--- src/rtl/fre_gate_ctrl.sv ---
// ---------------------------------------------------------------------------
// fre_gate_ctrl
// Measurement sequencer for the frequency-counter datapath. It opens a
// counting gate of a precise length (selected by the current range), waits for
// the counter's input synchroniser to drain, latches the count and reports the
// range and overflow status that belong to the latched result.
//
// Build option:
//   FRE_AUTORANGE_EN  defined   -> range steps automatically after each result
//                                  (down on overflow, up on an empty top digit)
//                     undefined -> range comes from range_sel (3 acts as 2),
//                                  sampled at the start of every measurement
//
// Ports:
//   clk100        in   system clock
//   rst           in   asynchronous active-high reset
//   en            in   continuous mode, re-arm after the hold period
//   start         in   single-cycle request to measure once from idle
//   range_sel     in   manual range 0..2 (3 behaves as 2)
//   cnt_ovf       in   counter overflow flag
//   cnt_top_zero  in   counter's most significant digit is zero
//   cnt_clr       out  one-cycle counter clear
//   cnt_en        out  counting gate
//   cnt_latch     out  one-cycle copy of the count to the display registers
//   range_o       out  range the displayed result was gated with
//   ovf_o         out  displayed result overflowed
//   meas_valid    out  one-cycle pulse after a new result was latched
//   busy          out  high whenever a measurement sequence is in progress
// ---------------------------------------------------------------------------
module fre_gate_ctrl #(
    parameter int GATE_BASE  = 1_000_000,
    parameter int SETTLE_CYC = 4,
    parameter int HOLD_CYC   = 1_000_000
) (
    input  logic       clk100,
    input  logic       rst,
    input  logic       en,
    input  logic       start,
    input  logic [1:0] range_sel,
    input  logic       cnt_ovf,
    input  logic       cnt_top_zero,
    output logic       cnt_clr,
    output logic       cnt_en,
    output logic       cnt_latch,
    output logic [1:0] range_o,
    output logic       ovf_o,
    output logic       meas_valid,
    output logic       busy
);

    localparam int GATE_W  = $clog2(GATE_BASE * 100);
    localparam int AUX_MAX = (SETTLE_CYC > HOLD_CYC) ? SETTLE_CYC : HOLD_CYC;
    localparam int AUX_W   = (AUX_MAX > 1) ? $clog2(AUX_MAX) : 1;

    localparam logic [GATE_W-1:0] GATE_LAST0  = GATE_W'(GATE_BASE - 1);
    localparam logic [GATE_W-1:0] GATE_LAST1  = GATE_W'(GATE_BASE * 10 - 1);
    localparam logic [GATE_W-1:0] GATE_LAST2  = GATE_W'(GATE_BASE * 100 - 1);
    localparam logic [AUX_W-1:0]  SETTLE_LAST = AUX_W'(SETTLE_CYC - 1);
    localparam logic [AUX_W-1:0]  HOLD_LAST   = AUX_W'(HOLD_CYC - 1);

    typedef enum logic [2:0] {
        IDLE,
        CLEAR,
        GATE,
        SETTLE,
        LATCH,
        EVAL,
        HOLD
    } state_t;

    state_t            state;
    logic [1:0]        cur_rng;
    logic [GATE_W-1:0] gate_cnt;
    logic [AUX_W-1:0]  aux_cnt;
    logic [GATE_W-1:0] gate_last;

`ifdef FRE_AUTORANGE_EN
    logic unused_range_sel;
    assign unused_range_sel = ^range_sel;
`else
    logic unused_top_zero;
    assign unused_top_zero = cnt_top_zero;
`endif

    // The gate counter runs from zero up to the last cycle of the gate, so
    // the terminal value is one less than the gate length for the range.
    always_comb begin
        gate_last = GATE_LAST2;
        case (cur_rng)
            2'd0:    gate_last = GATE_LAST0;
            2'd1:    gate_last = GATE_LAST1;
            default: gate_last = GATE_LAST2;
        endcase
    end

    // Sequencer. All outputs are registered: each output is set on the edge
    // that enters the state it belongs to, so the strobes are glitch-free and
    // line up exactly with the state. The one-cycle strobes default low every
    // cycle and are raised only on the entering transition. aux_cnt is shared
    // between the settle and hold waits since they never overlap.
    always_ff @(posedge clk100 or posedge rst) begin
        if (rst) begin
            state      <= IDLE;
            cur_rng    <= 2'd0;
            gate_cnt   <= '0;
            aux_cnt    <= '0;
            cnt_clr    <= 1'b0;
            cnt_en     <= 1'b0;
            cnt_latch  <= 1'b0;
            range_o    <= 2'd0;
            ovf_o      <= 1'b0;
            meas_valid <= 1'b0;
            busy       <= 1'b0;
        end else begin
            cnt_clr    <= 1'b0;
            cnt_latch  <= 1'b0;
            meas_valid <= 1'b0;
            case (state)
                IDLE: begin
                    if (start || en) begin
                        state   <= CLEAR;
                        cnt_clr <= 1'b1;
                        busy    <= 1'b1;
                    end
                end
                CLEAR: begin
`ifndef FRE_AUTORANGE_EN
                    cur_rng  <= (range_sel == 2'd3) ? 2'd2 : range_sel;
`endif
                    state    <= GATE;
                    cnt_en   <= 1'b1;
                    gate_cnt <= '0;
                end
                GATE: begin
                    if (gate_cnt == gate_last) begin
                        state   <= SETTLE;
                        cnt_en  <= 1'b0;
                        aux_cnt <= '0;
                    end else begin
                        gate_cnt <= gate_cnt + 1'b1;
                    end
                end
                SETTLE: begin
                    if (aux_cnt == SETTLE_LAST) begin
                        state     <= LATCH;
                        cnt_latch <= 1'b1;
                        range_o   <= cur_rng;
                        ovf_o     <= cnt_ovf;
                    end else begin
                        aux_cnt <= aux_cnt + 1'b1;
                    end
                end
                LATCH: begin
                    state      <= EVAL;
                    meas_valid <= 1'b1;
                end
                EVAL: begin
`ifdef FRE_AUTORANGE_EN
                    if (cnt_ovf && (cur_rng != 2'd0)) begin
                        cur_rng <= cur_rng - 2'd1;
                    end else if (cnt_top_zero && (cur_rng < 2'd2)) begin
                        cur_rng <= cur_rng + 2'd1;
                    end
`endif
                    state   <= HOLD;
                    aux_cnt <= '0;
                end
                HOLD: begin
                    if (aux_cnt == HOLD_LAST) begin
                        if (en) begin
                            state   <= CLEAR;
                            cnt_clr <= 1'b1;
                        end else begin
                            state <= IDLE;
                            busy  <= 1'b0;
                        end
                    end else begin
                        aux_cnt <= aux_cnt + 1'b1;
                    end
                end
                default: begin
                    state  <= IDLE;
                    cnt_en <= 1'b0;
                    busy   <= 1'b0;
                end
            endcase
        end
    end

endmodule

--- config.mk ---
export PLATFORM = ihp-sg13g2
export DESIGN_NAME = fre_gate_ctrl
export DESIGN_NICKNAME = d
export VERILOG_FILES = /design/src/rtl/fre_gate_ctrl.sv
export SDC_FILE = /design/constraint.sdc
export NUM_CORES = 1
export LEC_CHECK = 0
export ABC_CLOCK_PERIOD_IN_PS = 2200
export BUFFER_PORTS_ARGS = -buffer_cell sg13g2_buf_2
export CORE_UTILIZATION = 60
export CTS_CLUSTER_SIZE = 4
export DETAILED_ROUTE_END_ITERATION = 6
export PLACE_DENSITY = 0.8
export SLEW_MARGIN = 10
export SYNTH_ARGS = -nofsm -noshare
export SYNTH_HDL_FRONTEND = slang
export SYNTH_SLANG_ARGS = --single-unit
--- constraint.sdc ---
create_clock -name clk100 -period 2.2 [get_ports clk100]
set_clock_uncertainty 0.2 [all_clocks]
set_input_delay 0.33 -clock clk100 [delete_from_list [all_inputs] [get_ports clk100]]
set_output_delay 0.33 -clock clk100 [all_outputs]
set_load 0.01 [all_outputs]
Word level (Yosys, flattened, before mapping)
Cells that the tools add are included.
Widths: inputs -> output; s select.
- input port bits: 8
- output and inout bits: 8
- memories kept: 0
- word-level logic and storage cells: 74
- RAM bits: 0
- register bits after elaboration: 60
- bits in read-only memories: 0
- latch bits: 0
- add/sub/neg operators: 2
- multipliers: 0
- bitwise operators: 2
- reduce and logical (&&, ||, !) cells: 13
- shifts and indexed selects: 0
- eq/ne operators: 19
- mux-type cells: 27
- order comparisons: 0
- div/mod/pow operators: 0
- operators with widths (operator ; number):
    $pmux 27 s2 ; 2
    $pmux 20 s4 ; 1
    $mux 20 ; 3
    $add 27x1->27 const B ; 1
    $eq 27x27->1 ; 1
    $mux 27 ; 1
    $pmux 3 s7 ; 1
    $add 20x1->20 const B ; 1
    $eq 20x2->1 const B ; 1
    $eq 20x20->1 const B ; 1
    $ne 2x2->1 const B ; 8
    $mux 3 ; 4
    $reduce_and 4->1 ; 3
    $mux 1 ; 11
    $reduce_or 5->1 ; 2
    $eq 3x3->1 const B ; 3
    $eq 3x2->1 const B ; 2
    $pmux 1 s3 ; 2
    $reduce_and 2->1 ; 3
    $reduce_bool 4->1 ; 1
    $eq 3x1->1 const B ; 1
    $logic_not 3->1 ; 1
    $eq 2x1->1 const B ; 1
    $eq 2x2->1 const B ; 1
    6 further kinds ; 7

Longest topological paths before layout
Gate-level depths: netlist of the first run.
- depth in word-level cells: 5
- mapped depth: 10
- depth with buffers taken out: 7

Worst setup path before layout of the first run
No wires, ideal clock.
- path kind: flip-flop to flip-flop
- start point: register gate_cnt[1]
- end point: register gate_cnt[26]
- arrival: 1.442 ns
- required time: 1.878 ns
- buffers on the path: 2
- cell stages (with the launch flop): 10
- library setup time: 0.122 ns
- path slack: 0.437 ns
- cell sequence: dfrbpq_1 -> and4_1 -> nand4_1 -> buf_4 -> nor3_2 -> and4_1 -> buf_8 -> nand4_1 -> nor3_2 -> mux2_1
- longest elaborated chain between the ends: 3
- ends and longest elaborated chain (what ; RTL line ; source):
    start: declaration ; 73 ; logic [GATE_W-1:0] gate_cnt;
    start signal: assignment ; 140 ; gate_cnt <= gate_cnt + 1'b1;
    $add 27x1->27 or $eq 27x27->1 (tied branches) ; 140, 135 ;
    $mux 27 or $ne 2x2->1 (tied branches) ; -- ;
    $pmux 27 s2 or $reduce_and 2->1 (tied branches) ; -- ;
Parallel ways exist; a longest one is shown, timed or not. The select of a mux whose other input is x is not followed.
A chain may end at the register's enable or synchronous reset.

Worst setup path in the final report of the first run
- start point: register cur_rng[1]
- end point: register aux_cnt[6]
- longest elaborated chain between the ends: 5
- ends and longest elaborated chain (what ; RTL line ; source):
    start: declaration ; 72 ; logic [1:0] cur_rng;
    start signal: assignment ; 128 ; cur_rng <= (range_sel == 2'd3) ? 2'd2 : range_sel;
    $eq 2x1->1 or $logic_not 2->1 (tied branches) ; 89 ; case (cur_rng)
    $pmux 27 s2 (*) ; 89 ;
    $eq 27x27->1 (*) ; 135 ; if (gate_cnt == gate_last) begin
    $ne 2x2->1 (no line) (*) ; -- ;
    $reduce_and 4->1 (no line) (*) ; -- ;
    end signal: assignment ; 150 ; aux_cnt <= aux_cnt + 1'b1;
    end signal: assignment ; 178 ; aux_cnt <= aux_cnt + 1'b1;
    end: declaration ; 74 ; logic [AUX_W-1:0] aux_cnt;
Every way passes the cells marked *; elsewhere a longest branch is shown, timed or not.

==> key figures, run 1 <==
Clock network
  • CTS buffer count: 17
  • Clock tree buffer depth: 2
  • CTS tree: done
  • Clk sinks: 60
  • Worst-Skew Late Latency: 330 ps
  • CTS root buf: buf_4
  • Clock transition at the registers of the reported paths: 30 ps
  • H-tree Lvls: 4

Drt
  • Drt first pass iters: 4
  • Routed vias: 2,907
  • Post-route antenna net violation count: 0
  • # DRC: 0
  • DR iter-0 viols: 198
  • DR vias/cell: 6.59
  • Post-Route WL: 10,200 um
  • Wire per inst: 23.1 um

Die
  • FP Rows: 26
  • Tapcells: 0
  • Die Area: 18,600 um2
  • Die width: 136 um
  • Core Footprint: 9910 um2
  • Die Y: 136 um
  • IO Pins: 16
  • Initial Util: 0.623

Final layout
  • Share of layout cells above drive strength 1: 0.0839
  • Design Area, Final: 6830 um2
  • Commonest non-fill, non-tap cell in the layout: dfrbpq_1
  • Layout net count: 447
  • Most frequent cells in the layout: 60 x dfrbpq_1, 43 x o21ai_1, 33 x nand2_1
  • # diodes: 0
  • Layout fillers: 454
  • P&R area growth vs syn: 10.5%

Global routing
  • Vias in the first global route: 2,891
  • Largest net degree at the start of global routing: 17
  • Global-route wire length before repair: 17,000 um
  • Congestion Overflow GR: 0
  • Antenna violations before repair: 0
  • GRT Overall Usage: 0.0803

STA
  • Final setup vio count: 0
  • Max-fanout violation count: 1
  • Max Fclk: 494 MHz
  • TNS Setup: 0 ps
  • Slew Limit Headroom: 0.838
  • Final clock period utilization by the worst path: 0.921
  • Worst-margin pin slew: 406 ps
  • Final slew viol count: 0
  • RSZ-0062 raised after global routing: false
  • Tmin final: 2030 ps
  • Final Hold Violating Endpoints: 0

Power and ir drop
  • P_leak: 234 nW
  • VDD IR max: 4.27 mV
  • P per Cell Area: 510 nW/um2

Worst setup path
  • Crit Path Max Fanout: 8
  • Worst Path Arrival: 2030 ps
  • CP startpoint: cur_rng[1]$_DFFE_PP0P_
  • R2R setup slack: 170 ps
  • FF-to-FF End: aux_cnt[6]$_DFFE_PP0P_
  • Kind of critical path: register to register
  • Critical path launch point type: register
  • Reg-to-Reg Start: cur_rng[1]$_DFFE_PP0P_
  • Worst setup EP type: register
  • Register-to-Register Path Depth: 9
  • Req. time, crit path: 2210 ps

Placement
  • Port Buffers: 14
  • Cell Area, Placed: 6360 um2
  • Detail Placement HPWL: 7390 um
  • Gpl congestion: 0.458

Synthesis
  • Post-synthesis sequential area ratio: 0.476
  • Syn Area/Cell: 15.8 um2
  • Yosys Warn Count: 1
  • Post-synthesis net count: 399
  • Cell variety after synth: 33
  • Main synth FF type: dfrbpq_1
  • Mapped Cells: 391
  • Post-Synthesis Cell Area: 6170 um2
  • Synthesis-stage register bit count: 60

Min path
  • HP Class: input port to asynchronous set/reset pin

Status
  • Violations in the final reports: fanout limit
  • Status: finished with violations

Run
  • Max-cap violations: 0
==> metrics by stage <==
step	power [mW]	hold slack [ps]	util	worst slack, ps	cells
after floorplan	2.37	69.3	-	410	391
after global placement	2.59	90.0	0.642	233	417
after detailed placement	2.62	92.2	0.642	207	417
after CTS	3.48	63.5	0.689	179	441
after global routing	3.66	61.8	0.689	9.83	441
final	3.48	77.7	0.689	175	441
==> logic make-up (layout without fill, tap and decap cells) <==
kind of cell,Yosys count,count (layout),synth area share
AOI/OAI and AO/OA,81,81,0.127
xor gates and xnor gates,16,16,0.0376
buffers and inverters,36,86,0.0414
DFF,60,60,0.476
muxes,8,8,0.0235
and+or+nand+nor,190,190,0.294
==> worst max-delay path by stage <==
stage                              to
6_report       aux_cnt[6]$_DFFE_PP0P_
4_1_cts        aux_cnt[6]$_DFFE_PP0P_
2_1_floorplan  aux_cnt[0]$_DFFE_PP0P_
3_3_place_gp   aux_cnt[2]$_DFFE_PP0P_
5_1_grt        aux_cnt[6]$_DFFE_PP0P_
3_5_place_dp   aux_cnt[6]$_DFFE_PP0P_
==> synthesized netlist by cell type, types with 2 or more instances <==
master	n	area share
a22oi_1	3	0.0053
nand2_1	33	0.039
mux2_1	8	0.024
nor2_1	31	0.036
nand4_1	18	0.032
a21oi_1	23	0.034
and4_1	5	0.012
and2_1	17	0.025
nand2b_1	11	0.016
nor3_1	8	0.012
buf_1	16	0.019
or3_1	6	0.012
nand3b_1	4	0.0082
nor4_1	14	0.025
xor2_1	4	0.0094
o21ai_1	43	0.063
inv_1	17	0.015
a21o_1	11	0.023
and3_1	5	0.010
xnor2_1	12	0.028
dfrbpq_1	60	0.48
nor3_2	2	0.0053
nor2b_1	5	0.0073
or2_1	4	0.0059
nand3_1	17	0.025
or4_1	7	0.016
==> layout make-up <==
cell class              count  area [um2]  share of cell area
multi-input cells         295        2980               0.436
flip-flops and latches     60        2940               0.431
repair buffers             48         401              0.0587
clock buffers              17         392              0.0574
inverters                  17        92.5              0.0136
clock inverters             4        21.8             0.00319
==> sequential cells by signal, summed over array words and instances, names as in the netlist <==
name        flops
cur_rng         2
cnt_clr         1
cnt_en          1
ovf_o           1
aux_cnt        20
cnt_latch       1
busy            1
gate_cnt       27
range_o         2
state           3
meas_valid      1
==> worst max-delay path, cell delays in order (launching register included) <==
cell,delay [ps]
dfrbpq_1,250
nand2b_1,130
or4_1,200
a21oi_1,120
and4_1,240
o21ai_1,190
buf_1,180
buf_1,140
nor4_1,150
a21o_1,100
==> metal layers <==
layer | GRT usage | up-vias | wire [um]
Metal1 | - | 1529 | -
Metal2 | 0.203 | 1313 | 5410
Metal3 | 0.126 | 59 | 4470
Metal4 | 0.000760 | 6 | 260
Metal5 | 0 | - | 23
==> what timing repair did <==
item | in CTS | in global routing
hold endpoints to repair | 3 | 0
hold buffers | 3 | 0
setup buffers | 0 | 0
setup endpoints to repair | 0 | 0
gates resized for setup | 0 | 0
==> power by group <==
| part | total [mW] | switching (mW) | internal [mW] |
|---|---|---|---|
| combinational | 0.855 | 0.556 | 0.299 |
| sequential | 1.77 | 0.0968 | 1.67 |
| clock | 0.857 | 0.305 | 0.551 |
| total | 3.48 | 0.958 | 2.52 |
Note: power is estimated with default switching activity, not from simulation.
==> run 2, diff against run 1 <==
- CORE_UTILIZATION: 60 -> 35
- PLACE_DENSITY: 0.8 -> 0.5
==> run 2 against run 1 <==
- the flow still finishes with violations (fanout limit)
- critical path depth decreased by 2
- register-to-register slack better by 40 ps
- combinational power is 2% higher
- global-route usage decreased by 2.6 points
- sequential power about the same
- count of clock-buffer cells in the layout is the same
- critical endpoint is now gate_cnt[26]$_DFFE_PP0P_
==> key figures, run 2 (synthesized netlist as in run 1, its figures left out) <==
Clock network
  • CTS tree: done (unchanged)
  • Clock transition at the registers of the reported paths: 30 ps (about the same)
  • Post_cts resized: 0 (unchanged)
  • CTS root buf: buf_4 (unchanged)
  • Clk sinks: 60 (unchanged)
  • Clock tree buffer depth: 2 (unchanged)
  • H-tree Lvls: 4 (unchanged)
  • CTS buffer count: 17 (unchanged)
  • Worst-Skew Late Latency: 340 ps (was 330 ps)

Global routing
  • Antenna violations before repair: 0 (unchanged)
  • Global-route wire length before repair: 17,500 um (was 17,000 um)
  • Vias in the first global route: 2,962 (was 2,891)
  • Largest net degree at the start of global routing: 17 (unchanged)
  • Congestion Overflow GR: 0 (unchanged)
  • GRT Overall Usage: 0.0540 (was 0.0803)

Worst setup path
  • Req. time, crit path: 2220 ps (was 2210 ps)
  • Register-to-Register Path Depth: 7 (was 9)
  • Worst setup EP type: register (unchanged)
  • FF-to-FF End: gate_cnt[26]$_DFFE_PP0P_ (was aux_cnt[6]$_DFFE_PP0P_)
  • Reg-to-Reg Start: gate_cnt[0]$_DFFE_PP0P_ (was cur_rng[1]$_DFFE_PP0P_)
  • Crit-path cells: and4_1 -> nand4_1 -> nor3_2 -> and4_1 -> nand4_1 -> nor3_2 -> mux2_1 (was nand2b_1 -> or4_1 -> a21oi_1 -> and4_1 -> o21ai_1 -> buf_1 -> buf_1 -> nor4_1 -> a21o_1)
  • Kind of critical path: register to register (unchanged)
  • Worst path slowest cell: and4_1 (was dfrbpq_1)
  • Critical path launch point type: register (unchanged)
  • CP startpoint: gate_cnt[0]$_DFFE_PP0P_ (was cur_rng[1]$_DFFE_PP0P_)
  • Crit Path Max Fanout: 8 (unchanged)
  • Worst Path Arrival: 2000 ps (was 2030 ps)
  • CP endpoint: gate_cnt[26]$_DFFE_PP0P_ (was aux_cnt[6]$_DFFE_PP0P_)
  • Crit path largest cell delay: 300 ps (was 250 ps)
  • R2R setup slack: 220 ps (was 170 ps)

Final layout
  • Share of layout cells above drive strength 1: 0.0919 (was 0.0839)
  • Largest regs: gate_cnt (27), aux_cnt (20), state (3) (unchanged)
  • Finished Layout Cells: 446 (was 441)
  • Layout net count: 452 (was 447)
  • Max FFs per register: 27 (unchanged)
  • Reg with most FFs: gate_cnt (unchanged)
  • P&R area growth vs syn: 11.4% (was 10.5%)
  • Most frequent cells in the layout: 60 x dfrbpq_1, 43 x o21ai_1, 33 x nand2_1 (unchanged)
  • Commonest non-fill, non-tap cell in the layout: dfrbpq_1 (unchanged)
  • # diodes: 0 (unchanged)
  • Final core occ: 0.404 (was 0.689)

Min path
  • HP Class: input port to register (was input port to asynchronous set/reset pin)

Drt
  • Post-route antenna net violation count: 0 (unchanged)
  • Wire per inst: 23.8 um (was 23.1 um)
  • Drt first pass iters: 4 (unchanged)
  • Post-Route WL: 10,600 um (was 10,200 um)
  • # DRC: 0 (unchanged)
  • Metal4 WL: 97 um (was 260 um)
  • WL Metal3: 5080 um (was 4470 um)
  • WL Metal2: 5430 um (was 5410 um)
  • DR iter-0 viols: 142 (was 198)
  • DR vias/cell: 6.57 (was 6.59)
  • Routed vias: 2,928 (was 2,907)

Die
  • FP Rows: 34 (was 26)
  • IO Pins: 16 (unchanged)
  • Die Y: 168 um (was 136 um)
  • Tapcells: 0 (unchanged)
  • Die Area: 28,200 um2 (was 18,600 um2)
  • Core Footprint: 17,000 um2 (was 9910 um2)
  • Die width: 168 um (was 136 um)
  • Initial Util: 0.363 (was 0.623)

STA
  • Worst Hold Slack: 70.9 ps (was 77.7 ps)
  • Final slew viol count: 0 (unchanged)
  • RSZ-0062 raised after global routing: false (unchanged)
  • Slew Limit Headroom: 0.851 (was 0.838)
  • Max Fclk: 504 MHz (was 494 MHz)
  • Max-fanout violation count: 1 (unchanged)
  • Tmin final: 1980 ps (was 2030 ps)
  • Final setup vio count: 0 (unchanged)
  • Final clock period utilization by the worst path: 0.902 (was 0.921)
  • Worst setup margin: 216 ps (was 175 ps)
  • Final Hold Violating Endpoints: 0 (unchanged)
  • Worst-margin pin slew: 374 ps (was 406 ps)
  • TNS Setup: 0 ps (unchanged)

Placement
  • Port Buffers: 14 (unchanged)
  • Gpl congestion: 0.446 (was 0.458)
  • Dpl cells: 421 (was 417)
  • Post-place setup slack: 249 ps (was 207 ps)
  • Detail Placement HPWL: 7720 um (was 7390 um)

Run
  • Max-cap violations: 0 (unchanged)

Power and ir drop
  • P per Cell Area: 511 nW/um2 (was 510 nW/um2)
  • P_leak: 662 nW (was 234 nW)
  • VDD IR max: 3.49 mV (was 4.27 mV)

Status
  • Status: finished with violations (unchanged)
  • Violations in the final reports: fanout limit (unchanged)
-- run 2: changes by cell type in the layout (fill, tap and decap cells not counted), sizes merged --
cell	change
buf	+4
dlygate4sd3	+1
-- run 2: worst min-delay path by stage --
stage | start | endpoint | slack, ps | depth (start not counted)
floorplan | gate_cnt[18]$_DFFE_PP0P_ | gate_cnt[18]$_DFFE_PP0P_ | 70 | 2
global placement | gate_cnt[25]$_DFFE_PP0P_ | gate_cnt[25]$_DFFE_PP0P_ | 90 | 2
detailed placement | cnt_en$_DFFE_PP0P_ | cnt_en$_DFFE_PP0P_ | 90 | 2
CTS | en | cnt_clr$_DFF_PP0_ | 60 | 4
global route | en | cnt_clr$_DFF_PP0_ | 50 | 4
finish | en | cnt_clr$_DFF_PP0_ | 70 | 4
-- run 2: worst max-delay path, delay by kind of cell, from the launching register on --
family | cells | cell delay (ps)
AND/OR/NAND/NOR | 6 | 1240
flip-flops | 1 | 240
multiplexers | 1 | 180
-- run 2: final cells by class --
class	instances	area, um2
multi-input combinational	295	2980
timing repair buffer	53	454
inverter	17	92.5
clock buffer	17	392
clock inverter	4	21.8
sequential	60	2940
fill	1073	10100
-- run 2: report_power, final --
group,internal (mW),total [mW],switching (mW)
registers,1.67,1.76,0.0951
clock network,0.553,0.879,0.326
logic,0.317,0.871,0.554
total,2.54,3.51,0.975
-- run 2: timing repair --
action / 4_1_cts / 5_1_grt
endpoints found under the hold margin: 3 / 0
hold buffers: 4 / 0
setup buffers: 0 / 0
-- run 2: layer usage --
metal,vias up,track usage,share of wire
Metal1,1544,-,-
Metal2,1358,0.128,0.51
Metal3,26,0.0915,0.48
Metal4,0,0,0.0091
Metal5,-,0,0
-- run 2: metrics by stage --
step | instance area, um2 | total power, mW
5_1_grt | 6880 | 3.72
3_5_place_dp | 6400 | 2.65
4_1_cts | 6880 | 3.54
3_3_place_gp | 6400 | 2.64
6_report | 6880 | 3.51
2_1_floorplan | 6170 | 2.37
